==> src/rtl/gray_step_tracker.sv <==
// gray_step_tracker: decodes a Gray sample stream, validates single-bit steps, tracks direction, revolutions and errors
module gray_step_tracker #(
  parameter int WIDTH = 4,
  parameter int CNT_W = 8
) (
  input  logic             clk,
  input  logic             rst,
  input  logic             in_valid,
  input  logic [WIDTH-1:0] G,
  input  logic             clr,
  output logic [WIDTH-1:0] B,
  output logic             out_valid,
  output logic             dir,
  output logic             wrap,
  output logic             step_err,
  output logic             locked,
  output logic [CNT_W-1:0] rev_cnt,
  output logic [CNT_W-1:0] err_cnt
);
  typedef enum logic [1:0] {EMPTY, LOCKED, FAULT} state_t;
  state_t state;
  logic [WIDTH-1:0] prev_g, bn, x;
  logic same, single, up, dn;
  always_comb begin
    bn[WIDTH-1] = G[WIDTH-1];
    for (int i = WIDTH - 2; i >= 0; i--) bn[i] = bn[i+1] ^ G[i];
    x      = G ^ prev_g;
    same   = x == '0;
    single = !same && (x & (x - 1'b1)) == '0;
    up     = bn == WIDTH'(B + 1'b1);
    dn     = bn == WIDTH'(B - 1'b1);
  end
  always_ff @(posedge clk) begin
    if (rst) begin
      state     <= EMPTY;
      prev_g    <= '0;
      B         <= '0;
      out_valid <= 1'b0;
      dir       <= 1'b0;
      wrap      <= 1'b0;
      step_err  <= 1'b0;
      locked    <= 1'b0;
      rev_cnt   <= '0;
      err_cnt   <= '0;
    end else begin
      out_valid <= in_valid;
      wrap      <= 1'b0;
      step_err  <= 1'b0;
      if (in_valid) begin
        prev_g <= G;
        B      <= bn;
        case (state)
          EMPTY: begin
            state  <= LOCKED;
            locked <= 1'b1;
          end
          LOCKED: begin
            if (single && (up || dn)) begin
              dir <= up;
              // crossing between the top code and zero counts one revolution
              if ((up && B == '1) || (dn && B == '0)) begin
                wrap    <= 1'b1;
                rev_cnt <= up ? rev_cnt + 1'b1 : rev_cnt - 1'b1;
              end
            end else if (!same && !single) begin
              step_err <= 1'b1;
              err_cnt  <= err_cnt == '1 ? err_cnt : err_cnt + 1'b1;
              state    <= FAULT;
              locked   <= 1'b0;
            end
          end
          default: begin
            state  <= same ? LOCKED : FAULT;
            locked <= same;
          end
        endcase
      end
      if (clr) begin
        rev_cnt <= '0;
        err_cnt <= '0;
      end
    end
  end
endmodule

==> config.mk <==
export PLATFORM = ihp-sg13g2
export DESIGN_NAME = gray_step_tracker
export DESIGN_NICKNAME = d
export VERILOG_FILES = /design/src/rtl/gray_step_tracker.sv
export SDC_FILE = /design/constraint.sdc
export NUM_CORES = 1
export LEC_CHECK = 0
export BUFFER_PORTS_ARGS = -buffer_cell sg13g2_buf_2
export CAP_MARGIN = 20
export CORE_ASPECT_RATIO = 1.1
export CORE_MARGIN = 17
export CORE_UTILIZATION = 52
export CTS_CLUSTER_SIZE = 6
export DETAILED_ROUTE_END_ITERATION = 16
export GPL_ROUTABILITY_DRIVEN = 0
export GPL_TIMING_DRIVEN = 0
export PLACE_DENSITY = 0.77
export SYNTH_ARGS = -nofsm -noshare
export SYNTH_HDL_FRONTEND = slang
export SYNTH_SLANG_ARGS = --single-unit
==> constraint.sdc <==
create_clock -name clk -period 1.5 [get_ports clk]
set_input_delay 0.3 -clock clk [delete_from_list [all_inputs] [get_ports clk]]
set_output_delay 0.3 -clock clk [all_outputs]
set_load 0.02 [all_outputs]
==> flow_metrics.py <==
metrics = {
    "timing": {
        "clock.fmax_ghz": 0.668,
        "min_period_ns": 1.50,
        "fin_worst_skew_ns": 0.00539,
        "report.final.slew_viol_count": 0,
        "fin_setup_tns_ns": 0,
        "worst_pin_slew_ns": 0.203,
        "setup_viol": 0,
        "slew_headroom_pct": 91.9,
        "rsz0062_at_grt": "true",
        "drv_fanout": 0,
        "fin_ws_ns": 0.00394,
        "fin_hold_ws_ns": 0.254,
        "finalHoldViolCount": 0,
        "min_period_over_period_pct": 99.7,
    },
    "worst_setup_path": {
        "reg2reg_from": "B[3]$_SDFFE_PP0P_",
        "crit_arrival_ns": 1.58,
        "reg2reg_depth": 10,
        "r2r_setup_slack_ns": 0.02,
        "timing.rr.end": "rev_cnt[3]$_SDFFE_PP0P_",
        "worstSetupStartpointType": "input port",
        "path_class": "in -> reg",
        "crit_required_ns": 1.59,
        "cp-end-kind": "register",
        "crit_fanout": 8,
    },
    "cells_and_area": {
        "stdcell_area_sq_mm": 0.00482,
        "final_util_pct": 73.2,
        "antenna_cells": 0,
        "drive_gt1_share_pct": 25.9,
        "multi_input_area_sq_mm": 0.00205,
        "num-fill-cells": 299,
        "syn2layout_area_growth_pct": 32.5,
        "regArea_sq_mm": 0.00143,
        "stdcell_count": 340,
        "finalNetCount": 347,
    },
    "floorplan": {
        "start_util_pct": 55.2,
        "io_pins": 33,
        "rows": 22,
        "core_area_sq_mm": 0.00659,
        "die_w_um": 114,
        "dieArea_sq_mm": 0.0138,
        "die_h_um": 122,
        "num_tap_cells": 0,
    },
    "grt": {
        "grt_pass1_wl_um": 11600,
        "grt_max_degree": 9,
        "grt_pass1_vias": 1871,
        "gr-total-overflow": 0,
        "grt_usage_pct": 7.68,
        "antenna_found_initial": 0,
    },
    "detailed_routing": {
        "wl_metal2_um": 4050,
        "dr_total_vias": 1920,
        "route.metal4.wl_um": 491,
        "first_pass_iters": 4,
        "drc": 0,
        "avgRoutedWirePerCell_um": 22.2,
        "drt-total-wl_um": 7550,
        "drt_iter0_markers": 118,
        "ant_nets": 0,
        "wl_metal3_um": 3010,
        "via_per_inst": 5.65,
    },
    "yosys": {
        "synth_top_cell_by_area": "dfrbpq_1",
        "ys_top_cells_by_count": "dfrbpq_1, nor2_1, nand2_1, o21ai_1, a21oi_1",
        "avgSynthCellArea_sq_um": 15.5,
        "post_synth_instance_area_sq_mm": 0.00364,
        "yosys_warnings": 1,
        "yosys_register_bits": 29,
        "synth_cell_types": 36,
        "synthFlopType": "dfrbpq_1",
        "synth_cells": 235,
        "synthTopCellsByArea": "dfrbpq_1, mux2_1, nor2_1, xor2_1, o21ai_1",
        "seq_area_frac_synth_pct": 39.1,
        "synth_top_area_share_pct": 39.1,
        "yosysMostFrequentCell": "dfrbpq_1",
    },
    "place": {
        "dp_hpwl_um": 5080,
        "placedInstanceArea_sq_mm": 0.00419,
        "post-place-ws_ns": -0.516,
        "port_buffers": 30,
        "dp.cells": 304,
    },
    "clock_network": {
        "cts_tree": "built",
        "cts_buffers": 9,
        "clock_latency_ns": 0.21,
        "path_clk_slew_ns": 0.04,
        "cts_hold_buffers": 0,
        "clockBufferDepth": 2,
        "cts_root_buf": "buf_4",
        "cts.htree.levels": 3,
        "cts.sinks": 29,
    },
    "hold_path": {
        "hold_path_startpoint": "rst",
        "hold_class": "in -> reg",
        "min_path_cells": 2,
        "min_to": "B[3]$_SDFFE_PP0P_",
    },
    "pwr": {
        "ir_drop_v": 0.00333,
        "p_per_area_mw_per_mm2": 372,
        "leakagePower_nw": 146,
        "total_power_mw": 1.80,
    },
    "run": {
        "maxCapViolations": 0,
    },
    "run_status": {
        "status": "complete, no violations",
    },
}
==> registers in the layout (all words and copies together) (netlist names) <==
name,flops
rev_cnt,8
wrap,1
step_err,1
prev_g,3
err_cnt,8
B,4
out_valid,1
dir,1
state,2
==> cells by family after synthesis <==
kind of cell              synth area share [%]
DFF                                       39.1
buffers and inverters                     7.03
and+or+nand+nor                           28.1
xor gates and xnor gates                  7.98
other                                    0.200
AOI/OAI and AO/OA                         11.0
muxes                                     6.58
==> layer usage <==
metal,part of all wire (%),track usage (%)
Metal2,54,21.4
Metal5,0,0
Metal4,6.5,0
Metal3,40,10.6
==> what timing repair did <==
action / in CTS / in global routing
pin swaps: 10 / 24
gates resized for setup: 28 / 23
setup buffers: 20 / 9
endpoints found under the setup margin: 14 / 13
==> how the worst max path moves through the flow <==
stage / startpoint / endpoint / slack [ns] / depth (start not counted)
floorplan: G[2] / rev_cnt[7]$_SDFFE_PP0P_ / 0.0005 / 10
global placement: G[3] / rev_cnt[3]$_SDFFE_PP0P_ / -0.20 / 10
detailed placement: G[2] / rev_cnt[7]$_SDFFE_PP0P_ / -0.52 / 12
CTS: B[1]$_SDFFE_PP0P_ / rev_cnt[3]$_SDFFE_PP0P_ / 0.003 / 10
global route: B[3]$_SDFFE_PP0P_ / rev_cnt[7]$_SDFFE_PP0P_ / -0.06 / 11
finish: in_valid / rev_cnt[7]$_SDFFE_PP0P_ / 0.004 / 13
==> power breakdown <==
| group | internal, mW | switching, mW |
|---|---|---|
| combinational | 0.142 | 0.152 |
| clock | 0.225 | 0.194 |
| sequential | 1.07 | 0.0116 |
==> final cells by class <==
type	instances	area share (%)
inverter	6	0.715
buffer	11	4.22
multi-input combinational	184	42.6
tie	29	4.37
timing repair buffer	69	15.5
clock inverter	3	0.339
sequential	29	29.6
clock buffer	9	2.71
==> worst max-delay path, cell delays in order <==
cell and delay, ns:
buf_4 0.07, buf_2 0.12, nand3b_1 0.12, buf_4 0.11, nor3_1 0.11, nand3_1 0.11
a21oi_1 0.11, o21ai_1 0.09, buf_4 0.10, buf_16 0.08, buf_16 0.07, or3_1 0.13
a21oi_2 0.06
==> placed cells by master (no fill, tap or decap), drive strengths merged, types with 8 or more instances in the layout <==
master / synthesis / routed
buf: 15 / 89
tiehi: 1 / 29
dfrbpq: 29 / 29
nor2: 24 / 24
o21ai: 19 / 19
nand2: 19 / 19
a21oi: 19 / 19
xor2: 12 / 12
nand3: 11 / 11
nand2b: 11 / 11
mux2: 11 / 11
inv: 6 / 9
or3: 9 / 9
xnor2: 8 / 8
Note: power is estimated with default switching activity, not from simulation.
